===== src/rtl/bomb_timer_pkg.sv =====
// Shared state encoding and time constants for the bomb_timer countdown core.
// Pure declarations: no latency and no flow control.
package bomb_timer_pkg;

    typedef enum logic [1:0] {
        IDLE     = 2'b00,
        RUN      = 2'b01,
        DEFUSED  = 2'b10,
        EXPLODED = 2'b11
    } timer_state_t;

    localparam int SEC_PER_MIN = 60;
    localparam int MAX_MIN     = 99;

endpackage


===== src/rtl/bin2bcd99.sv =====
// Combinational 0..99 binary to two-digit {tens, ones} BCD converter.
// Zero latency; no flow control. Out-of-range inputs clamp to 99.
module bin2bcd99
    import bomb_timer_pkg::*;
(
    input  logic [6:0] i_bin,
    output logic [7:0] o_bcd
);

    logic [6:0] w_val;

    assign w_val = (i_bin > 7'(MAX_MIN)) ? 7'(MAX_MIN) : i_bin;
    assign o_bcd = {4'(w_val / 7'd10), 4'(w_val % 7'd10)};

endmodule


===== src/rtl/bomb_timer.sv =====
// MM:SS defuse-game countdown; outputs registered or decoded from registers, 1-cycle input response.
// No backpressure (pulse inputs). Define PENALTY_EN to make wrong_p subtract PENALTY_SEC.
module bomb_timer
    import bomb_timer_pkg::*;
#(
    parameter int TICK_DIV    = 50_000_000,
    parameter int INIT_MIN    = 5,
    parameter int INIT_SEC    = 0,
    parameter int PENALTY_SEC = 10
) (
    input  logic       clk,
    input  logic       reset,
    input  logic       start_p,
    input  logic       defuse_p,
    input  logic       wrong_p,
    output logic [7:0] min_bcd,
    output logic [7:0] sec_bcd,
    output logic       running,
    output logic       defused,
    output logic       exploded,
    output logic       tick
);

    localparam int         PW         = $clog2(TICK_DIV);
    localparam logic [6:0] LP_MIN0    = 7'(INIT_MIN);
    localparam logic [5:0] LP_SEC0    = 6'(INIT_SEC);
    localparam logic [5:0] LP_PEN     = 6'(PENALTY_SEC);
    localparam logic [5:0] LP_BORROW  = 6'(SEC_PER_MIN - PENALTY_SEC);
    localparam logic [5:0] LP_SEC_MAX = 6'(SEC_PER_MIN - 1);

    timer_state_t  r_state, w_state_nxt;
    logic [6:0]    r_min, w_min_nxt;
    logic [5:0]    r_sec, w_sec_nxt;
    logic [PW-1:0] r_presc, w_presc_nxt;
    logic          r_tick, w_tick_nxt;
    logic          w_wrap;
    logic          w_pen;

    assign w_wrap = (r_presc == PW'(TICK_DIV - 1));

`ifdef PENALTY_EN
    assign w_pen = wrong_p;
`else
    logic w_unused_wrong;
    assign w_unused_wrong = wrong_p;
    assign w_pen          = 1'b0;
`endif

    always_ff @(posedge clk or negedge reset) begin
        if (!reset) begin
            r_state <= IDLE;
            r_min   <= LP_MIN0;
            r_sec   <= LP_SEC0;
            r_presc <= '0;
            r_tick  <= 1'b0;
        end else begin
            r_state <= w_state_nxt;
            r_min   <= w_min_nxt;
            r_sec   <= w_sec_nxt;
            r_presc <= w_presc_nxt;
            r_tick  <= w_tick_nxt;
        end
    end

    always_comb begin
        w_state_nxt = r_state;
        w_min_nxt   = r_min;
        w_sec_nxt   = r_sec;
        w_presc_nxt = r_presc;
        w_tick_nxt  = 1'b0;
        unique case (r_state)
            IDLE: begin
                if (start_p) begin
                    w_state_nxt = RUN;
                    w_presc_nxt = '0;
                end
            end
            RUN: begin
                w_presc_nxt = w_wrap ? '0 : r_presc + PW'(1);
                if (defuse_p) begin
                    w_state_nxt = DEFUSED;
                end else begin
                    // A penalty landing on a prescaler wrap replaces that second's decrement.
                    w_tick_nxt = w_wrap;
                    if (w_pen) begin
                        if (r_sec >= LP_PEN) begin
                            w_sec_nxt = r_sec - LP_PEN;
                        end else if (r_min != '0) begin
                            w_min_nxt = r_min - 7'd1;
                            w_sec_nxt = r_sec + LP_BORROW;
                        end else begin
                            w_sec_nxt = '0;
                        end
                    end else if (w_wrap) begin
                        if (r_sec != '0) begin
                            w_sec_nxt = r_sec - 6'd1;
                        end else if (r_min != '0) begin
                            w_min_nxt = r_min - 7'd1;
                            w_sec_nxt = LP_SEC_MAX;
                        end
                    end
                    if (w_min_nxt == '0 && w_sec_nxt == '0) begin
                        w_state_nxt = EXPLODED;
                    end
                end
            end
            DEFUSED, EXPLODED: begin
                if (start_p) begin
                    w_state_nxt = IDLE;
                    w_min_nxt   = LP_MIN0;
                    w_sec_nxt   = LP_SEC0;
                    w_presc_nxt = '0;
                end
            end
        endcase
    end

    bin2bcd99 u_min_bcd (
        .i_bin (r_min),
        .o_bcd (min_bcd)
    );

    bin2bcd99 u_sec_bcd (
        .i_bin ({1'b0, r_sec}),
        .o_bcd (sec_bcd)
    );

    assign running  = (r_state == RUN);
    assign defused  = (r_state == DEFUSED);
    assign exploded = (r_state == EXPLODED);
    assign tick     = r_tick;

endmodule


===== config.mk =====
export PLATFORM = ihp-sg13g2
export DESIGN_NAME = bomb_timer
export DESIGN_NICKNAME = d
export VERILOG_FILES = /design/src/rtl/bomb_timer_pkg.sv /design/src/rtl/bin2bcd99.sv /design/src/rtl/bomb_timer.sv
export SDC_FILE = /design/constraint.sdc
export NUM_CORES = 1
export LEC_CHECK = 0
export BUFFER_PORTS_ARGS = -buffer_cell sg13g2_buf_2
export CAP_MARGIN = 25
export CORE_UTILIZATION = 60
export DETAILED_ROUTE_END_ITERATION = 8
export PLACE_DENSITY = 0.81
export SETUP_SLACK_MARGIN = 0.2
export SLEW_MARGIN = 20
export SYNTH_ARGS = -nofsm -noshare
export SYNTH_HDL_FRONTEND = slang
export SYNTH_SLANG_ARGS = --single-unit
export TNS_END_PERCENT = 30

===== constraint.sdc =====
create_clock -name clk -period 1.7 [get_ports clk]
set_input_delay 0.17 -clock clk [delete_from_list [all_inputs] [get_ports clk]]
set_output_delay 0.17 -clock clk [all_outputs]
set_load 0.01 [all_outputs]

==> results of run 1 <==
[routing by layer]
layer,track usage,up-vias
Metal4,0,0
Metal1,-,1739
Metal5,0,-
Metal3,0.120,96
Metal2,0.220,1512
[layout by cell type, fill, tap and decap left out, drive strengths merged, types with 9 or more instances in the layout]
| cell type | n |
|---|---|
| nor2b | 13 |
| buf | 105 |
| nand2 | 43 |
| and4 | 9 |
| a21oi | 38 |
| nor3 | 12 |
| nand2b | 17 |
| and2 | 11 |
| nor2 | 44 |
| inv | 18 |
| o21ai | 92 |
| nand3 | 21 |
| dfrbpq | 42 |
| nand4 | 10 |
[cells by family after synthesis]
group | count (synthesis)
buffers and inverters | 61
other | 1
and+or+nand+nor | 198
DFF | 42
xor gates and xnor gates | 9
muxes | 5
AOI/OAI and AO/OA | 143
[how the worst min path moves through the flow]
stage | from | to | slack [ns] | depth (start not counted)
4_1_cts | reset | r_presc[0] | 0.14 | 1
2_1_floorplan | reset | r_min[0] | 0.27 | 0
5_1_grt | reset | r_presc[0] | 0.13 | 1
6_report | reset | r_presc[0] | 0.15 | 1
3_5_place_dp | r_presc[6] | r_presc[6] | 0.29 | 1
3_3_place_gp | r_presc[6] | r_presc[6] | 0.29 | 1
[cells in the mapped netlist, types with 3 or more instances]
library cell   n
nor3_1        12
a22oi_1        5
xor2_1         5
a21oi_1       38
nand4_1       10
mux2_1         5
dfrbpq_1      42
inv_1         11
nand2_1       43
buf_1         37
o21ai_1       92
and2_1        10
nand3b_1       3
buf_2         10
nor2_1        42
xnor2_1        4
nor4_1         5
and4_1         8
or2_1          5
a21o_1         6
nand2b_1      17
nand3_1       21
nor2b_1       13
[state kept, by name (all words and copies together) (netlist names)]
signal,cells
r_min,7
r_presc,26
r_sec,6
r_state,2
tick,1
[area by class of cell]
cell class,count,area share
Multi-Input combinational cell,355,0.523
Sequential cell,42,0.321
Timing Repair Buffer,96,0.119
Clock buffer,9,0.0202
Inverter,12,0.0104
Clock inverter,6,0.00506
Tie cell,1,0.00112
[stage by stage]
| stage | total power, mW | area, sq um | worst slack (ns) |
|---|---|---|---|
| after floorplan | 1.92 | 5870 | 0.217 |
| after global placement | 2.04 | 6030 | 0.182 |
| after detailed placement | 2.06 | 6030 | 0.123 |
| after CTS | 2.50 | 6240 | 0.190 |
| after global routing | 2.64 | 6450 | 0.159 |
| final | 2.50 | 6450 | 0.229 |
[power by group through the flow]
stage	Clock [mW]	Combinational, mW	Sequential [mW]
after floorplan	0	0.449	1.47
after global placement	0	0.547	1.50
after detailed placement	0	0.566	1.50
after CTS	0.445	0.572	1.48
after global routing	0.488	0.653	1.49
final	0.436	0.580	1.49
[timing repair]
action | in CTS | in global routing
endpoints found under the setup margin | 20 | 27
setup buffers | 5 | 20
pin swaps | 3 | 8
resized for setup | 7 | 21
hold buffers | 0 | 0
==> impl_metrics.toml, run 1 <==
[setup_path]
endpoint = "r_presc[25]"
crit_fanout = 4
max_stage_delay_ns = 0.22
crit_arrival_ns = 1.58
critPathKind = "reg2reg"
crit_cells = 8
r2r_cells = 8
worst_setup_path_end_kind = "flip-flop"
cp.buffers_inverters = 1
slowest_stage = "and4_2"
crit_chain = "and4_1 > and4_1 > buf_1 > and4_2 > and4_2 > and2_2 > nand3b_1 > nand2_1"
critPathLaunch = "r_presc[12]"
reg2reg_from = "r_presc[12]"
crit_path_start_kind = "flip-flop"
r2r-end = "r_presc[25]"
critPathRequiredTime_ns = 1.81
r2r_slack_ns = 0.23
cp_top_family = "simple AND/OR/NAND/NOR gates"

[sta]
holdWs_ns = 0.153
slew_headroom = 0.874
rsz0062_at_grt = "true"
finalMaxSlewViolations = 0
drv_fanout = 0
period_minus_slack_ns = 1.47
clock.fmax_mhz = 680
worst_pin_slew_ns = 0.317
clock_skew_ns = 0.00764
fin_crit_sh = 0.865
fin_setup_tns_ns = 0
hold_violations = 0
setup-violations-final = 0

[synthesis]
yosys.area.top_type = "dfrbpq_1"
synth-seq-cells = 42
synth_compound_area_frac = 0.228
avgSynthCellArea_sq_um = 12.8
muxShareOfSynthArea = 0.0155
synth_comb_area_leader = "simple AND/OR/NAND/NOR gates"
synth_nets = 464
synth_xor_area_frac = 0.0223
synth_top_area_share = 0.350
syn_inst = 459
synth_area_leaders = "dfrbpq_1, o21ai_1, a21oi_1"
ys_types = 33
syn-cell-area_sq_um = 5870
yosys.area_share.simple = 0.302
yosys_warnings = 1
ys.flop_type = "dfrbpq_1"
synth.yosys.seq_area_share = 0.350

[final_layout]
multi_input_area_sq_um = 3370
num-nets-final = 522
register_area_sq_um = 2070
instances_no_fill = 521
fill_cells = 480
drive_gt1_frac = 0.131
postLayoutCoreUtil = 0.694
n_antenna_cell = 0
areaGrowthSynthToFinish_pct = 9.89

[grt]
grt_overflow = 0
grt_pass1_wl_mm = 17.6
grt_max_degree = 9
grt_pass1_vias = 3052
grt_use_total = 0.0822
antenna_found_initial = 0

[floorplanning]
initial_core_util = 0.631
coreArea_sq_um = 9300
die_h_um = 134
fp.dieW_um = 134
num_rows = 25
tap_cells = 0
pin_count = 25
fp.dieArea_sq_um = 17900

[power_and_ir_drop]
ir_drop_uv = 5050
switching_share = 0.266
leakage_nw = 207
p_switching_uw = 666
powerDensity_nw_per_um2 = 388
combPwrFrac = 0.232
pwr-share-clk = 0.174
seq_power_share = 0.594
intPower_mw = 1.84

[detailed_routing]
ant_nets = 0
drt_first_pass_iters = 4
dr_wl_metal3_mm = 4.44
routed_wl_mm = 11.0
drc_errors = 0
drt_iter0_drc = 250
via_per_inst = 6.42
wl_metal4_um = 466
vias = 3347
wl_metal2_mm = 6.09
routed.top_layer = "Metal4"
routedWlPerCell_um = 21.1

[cts]
clock_path_buffers = 2
worstSkewPairLatency_ns = 0.23
cts_buffers = 9
cts.htree.levels = 3
clk_pin_slew_ns = 0.05
clockRootBuffer = "buf_4"
clkSinkCount = 42
cts_tree = "built"

[place]
dpl.hpwl_mm = 7.95
io_buffers = 22
routabilityCongestion = 0.453
placed_cells = 481

[flow_run]
cap_violations = 0

[worst_hold_path]
hold_path_class = "in2async"

[outcome]
outcome = "finished, final reports clean"
(Power assumes the default switching activity.)
==> inputs of run 2 (changes only) <==
- CORE_UTILIZATION: 60 -> 56
- PLACE_DENSITY: 0.81 -> 0.79
- clock period: 1.7 -> 1.3 ns (I/O delays scaled with it)
==> run 2 against run 1 <==
  * The flow now finishes with violations (setup timing)
  * Cell count is 16% higher
  * Sequential cell count stayed put
  * Routed wire length is 32% higher
  * Global-route usage is 1.8 points higher
  * Register-to-register slack worse by 0.38 ns
  * Fmax is 1.2% higher
  * Die area is 5.3% higher
  * Sequential power is 28% higher
  * Sequential share of layout area is 5.4 points lower
  * Critical endpoint is now r_state[1]
==> impl_metrics.toml, run 2 (synthesized netlist as in run 1, its figures left out) <==
[detailed_routing]
vias = 4058
routedWlPerCell_um = 24.1
drt_iter0_drc = 328
drt_first_pass_iters = 5
ant_nets = 0
drc_errors = 0
wl_metal2_mm = 7.61
routed_wl_mm = 14.6
via_per_inst = 6.71
wl_metal4_mm = 1.29
dr_wl_metal3_mm = 5.60

[cts]
clk_pin_slew_ns = 0.05
clockRootBuffer = "buf_4"
clock_path_buffers = 2
cts_tree = "built"
worstSkewPairLatency_ns = 0.23
cts_buffers = 9
cts.htree.levels = 3
ctsHoldBuffers = 0
clkSinkCount = 42

[setup_path]
critPathKind = "reg2reg"
r2r_cells = 8
critPathRequiredTime_ns = 1.40
crit_arrival_ns = 1.55
crit_path_start_kind = "flip-flop"
crit_fanout = 4
worst_setup_path_end_kind = "flip-flop"

[sta]
setup_slack_ns = -0.154
finalMaxSlewViolations = 0
holdWs_ns = 0.138
slew_headroom = 0.870
fin_setup_tns_ns = -2.09
clock_skew_ns = 0.0110
clock.fmax_mhz = 688
hold_violations = 0
period_minus_slack_ns = 1.45
setup-violations-final = 31
drv_fanout = 0
fin_crit_sh = 1.12
rsz0062_at_grt = "true"
worst_pin_slew_ns = 0.327

[outcome]
failed_checks = "setup timing"
outcome = "finished with violations"

[final_layout]
layout_common_cells = "buf_1, o21ai_1, buf_2, nand2_1, nor2_1"
areaGrowthSynthToFinish_pct = 32.4
largest_reg_flops = 26
n_antenna_cell = 0
final_cell_area_sq_um = 7770
instances_no_fill = 605
reg_top3 = "r_presc x26, r_min x7, r_sec x6"
max_flop_register = "r_presc"
drive_gt1_frac = 0.246
layout_commonest_cell = "buf_1"
num-nets-final = 606
fill_cells = 412

[grt]
grt_max_degree = 9
grt_overflow = 0
antenna_found_initial = 0
grt_use_total = 0.100
grt_pass1_vias = 3657
grt_pass1_wl_mm = 22.4

[floorplanning]
pin_count = 25
die_h_um = 137
num_rows = 26
initial_core_util = 0.587
fp.dieW_um = 137
fp.dieArea_sq_um = 18900
coreArea_sq_um = 10000
tap_cells = 0

[power_and_ir_drop]
p_switching_uw = 948
seq_power_share = 0.550
leakage_nw = 205
switching_share = 0.275
powerDensity_nw_per_um2 = 444
combPwrFrac = 0.282
intPower_mw = 2.50
pwr-share-clk = 0.168
ir_drop_uv = 5080

[place]
dpl.hpwl_mm = 9.08
preCtsSetupSlack_ns = -0.0544
routabilityCongestion = 0.463
dpl_cell_area_sq_um = 6540
placed_cells = 543
io_buffers = 22

[flow_run]
cap_violations = 0

[worst_hold_path]
hold_path_class = "in2async"
==> run 2: critical path: stages, from the launching register on <==
cell and delay [ns]:
dfrbpq_2 0.20, nand4_1 0.16, buf_1 0.11, nor2_2 0.08, and4_2 0.24, xnor2_1 0.15
a21o_1 0.15, nand4_1 0.11, o21ai_1 0.12
==> run 2: layout make-up <==
class | instances | area [sq um] | area share
multi-input combinational | 355 | 3530 | 0.454
timing repair buffer | 180 | 1910 | 0.246
tie | 1 | 7.26 | 0.000934
clock buffer | 9 | 131 | 0.0168
sequential | 42 | 2080 | 0.268
inverter | 12 | 85.3 | 0.0110
clock inverter | 6 | 32.7 | 0.00420
==> run 2: repair_timing <==
action / CTS / global route
setup buffers: 35 / 12
gates resized for setup: 107 / 26
cloned: 0 / 0
pin swaps: 37 / 32
hold endpoints to repair: 0 / 0
setup endpoints to repair: 53 / 53
==> run 2: stage by stage <==
step,utilization,power (mW)
CTS,0.756,3.40
global placement,0.654,2.78
detailed placement,0.654,2.82
floorplan,-,2.54
global route,0.777,3.63
finish,0.777,3.45
==> run 2: worst paths after layout <==
check | from | end | slack (ns)
max in group asynchronous | reset | r_min[3] | 0.79
worst max-delay path | r_presc[2] | r_state[1] | -0.15
min in group clk | start_p | r_state[0] | 0.15
worst max register to register | r_presc[2] | r_state[1] | -0.15
worst min register to register | r_presc[6] | r_presc[6] | 0.30
worst min-delay path | reset | r_presc[2] | 0.14
==> run 2: power by group through the flow <==
stage	clock network [mW]	registers [mW]	logic [mW]
4_1_cts	0.585	1.89	0.926
5_1_grt	0.643	1.90	1.08
2_1_floorplan	0	1.92	0.624
3_3_place_gp	0	1.91	0.870
3_5_place_dp	0	1.92	0.903
6_report	0.579	1.90	0.975
==> run 2: routing by layer <==
metal	GRT usage	share of wire	up-vias
Metal1	-	-	1911
Metal2	0.274	0.52	1881
Metal3	0.141	0.39	258
Metal4	0.00390	0.089	8
Metal5	0	0.0036	-
==> inputs of run 3 (changes only) <==
- CORE_MARGIN: unset -> 22
==> run 3 against run 2 <==
  * The run still ends with setup timing unresolved
  * Routed wire length decreased by 0.12%
  * Largest cell class unchanged
  * Via count decreased by 2.3%
  * Sequential power about the same
  * Critical endpoint is now r_min[1]
  * Sequential share of layout area increased by 0.95 points
  * Die area increased by 14%
  * Worst hold slack got worse by 0.0079 ns
  * Critical path depth increased by 2
  * Core utilization decreased by 3.0 points
  * Count of clock-buffer cells in the layout unchanged
  * Setup slack improved by 0.022 ns
==> impl_metrics.toml, run 3 (synthesized netlist as in run 1, its figures left out) <==
[place]
routabilityCongestion = 0.492
preCtsSetupSlack_ns = -0.0645
io_buffers = 22
dpl_cell_area_sq_um = 6440
dpl.hpwl_mm = 9.14

[setup_path]
r2r-end = "r_min[1]"
r2r_cells = 10
crit_chain = "or2_1 > nor4_2 > buf_1 > nand4_1 > buf_4 > nor2_2 > buf_1 > a21oi_1 > o21ai_1 > o21ai_1"
crit_path_start_kind = "flip-flop"
slowest_stage = "dfrbpq_2"
r2r_slack_ns = -0.13
critPathKind = "reg2reg"
reg2reg_from = "r_presc[11]"
max_stage_delay_ns = 0.19
crit_fanout = 6
crit_arrival_ns = 1.55
worst_setup_path_end_kind = "flip-flop"
critPathRequiredTime_ns = 1.42

[final_layout]
layout_commonest_cell = "o21ai_1"
fill_cells = 453
register_area_sq_um = 2080
areaGrowthSynthToFinish_pct = 27.8
largest_reg_flops = 26
reg_top3 = "r_presc x26, r_min x7, r_sec x6"
layout_common_cells = "o21ai_1, buf_1, buf_2, dfrbpq_1, nor2_1"
multi_input_area_sq_um = 3570
drive_gt1_frac = 0.268
n_antenna_cell = 0
num-nets-final = 584
final_cell_area_sq_um = 7500
max_flop_register = "r_presc"

[grt]
grt_pass1_vias = 3535
grt_max_degree = 9
antenna_found_initial = 0
grt_pass1_wl_mm = 21.8
grt_use_total = 0.0859
grt_overflow = 0

[cts]
clockRootBuffer = "buf_4"
cts_tree = "built"
cts_buffers = 9
clock_path_buffers = 2
clkSinkCount = 42
worstSkewPairLatency_ns = 0.24
cts.htree.levels = 3
clk_pin_slew_ns = 0.05

[sta]
finalMaxSlewViolations = 0
fin_crit_sh = 1.10
period_minus_slack_ns = 1.43
setup_slack_ns = -0.132
rsz0062_at_grt = "true"
clock.fmax_mhz = 698
fin_setup_tns_ns = -0.563
slew_headroom = 0.912
setup-violations-final = 13
clock_skew_ns = 0.00920
hold_violations = 0
worst_pin_slew_ns = 0.221
drv_fanout = 0

[floorplanning]
pin_count = 25
fp.dieW_um = 146
die_h_um = 146
fp.dieArea_sq_um = 21400
tap_cells = 0
num_rows = 26
coreArea_sq_um = 10000
initial_core_util = 0.584

[power_and_ir_drop]
leakage_nw = 214
ir_drop_uv = 4520
power_mw = 3.53
powerDensity_nw_per_um2 = 470

[outcome]
failed_checks = "setup timing"
outcome = "finished with violations"

[detailed_routing]
routedWlPerCell_um = 24.9
drt_first_pass_iters = 4
ant_nets = 0
routed_wl_mm = 14.5
drc_errors = 0
drt_iter0_drc = 306
vias = 3964
via_per_inst = 6.80

[worst_hold_path]
hold_path_class = "in2async"

[flow_run]
cap_violations = 0
-- run 3: cell count changes in the layout (fill, tap and decap cells not counted), moves of 3 or more --
cell,before,now
buf_1,104,87
nand2_1,34,28
nand2_2,9,15
buf_8,19,16
-- run 3: timing repair --
action / CTS / global route
resized for setup: 96 / 32
setup buffers: 24 / 11
hold buffers: 0 / 0
pin swaps: 42 / 18
endpoints found under the setup margin: 51 / 53
-- run 3: routing by layer --
layer	global-route usage	up-vias	part of all wire	wire length (um)
Metal1	-	1866	-	-
Metal2	0.245	1822	0.52	7520
Metal3	0.115	272	0.38	5500
Metal4	0.00108	4	0.10	1490
Metal5	0	-	0.0016	23
-- run 3: per-stage QoR --
stage               utilization  cells  hold WS (ns)
floorplan                     -    459         0.227
finish                    0.747    583         0.130
global route              0.747    583         0.118
CTS                       0.721    572         0.126
detailed placement        0.641    533         0.302
global placement          0.641    533         0.286
-- run 3: worst max-delay path: cells and delay by family (launching register included) --
family	cells	cell delay, ns
flops	1	0.19
compound gates	3	0.25
buf+inv	3	0.36
simple gates	4	0.52
-- run 3: final cells by class --
type | instances | area share
multi-input combinational | 355 | 0.475
timing repair buffer | 158 | 0.215
inverter | 12 | 0.00991
sequential | 42 | 0.277
tie | 1 | 0.000967
clock buffer | 9 | 0.0174
clock inverter | 6 | 0.00435
-- run 3: worst max-delay path by stage --
stage | to | cells after the start | slack [ns] | start
after floorplan | r_presc[25] | 9 | -0.08 | r_presc[0]
after global placement | r_state[1] | 8 | -0.002 | r_presc[13]
after detailed placement | r_state[1] | 8 | -0.06 | r_presc[14]
after CTS | min_bcd[3] | 8 | 0.008 | r_min[3]
after global routing | r_min[1] | 10 | -0.22 | r_presc[11]
final | r_min[1] | 10 | -0.13 | r_presc[11]
-- run 3: report_power, final --
part / internal [mW] / switching [mW] / total [mW]
sequential: 1.86 / 0.0349 / 1.89
combinational: 0.383 / 0.651 / 1.03
clock: 0.269 / 0.328 / 0.597
total: 2.51 / 1.01 / 3.53
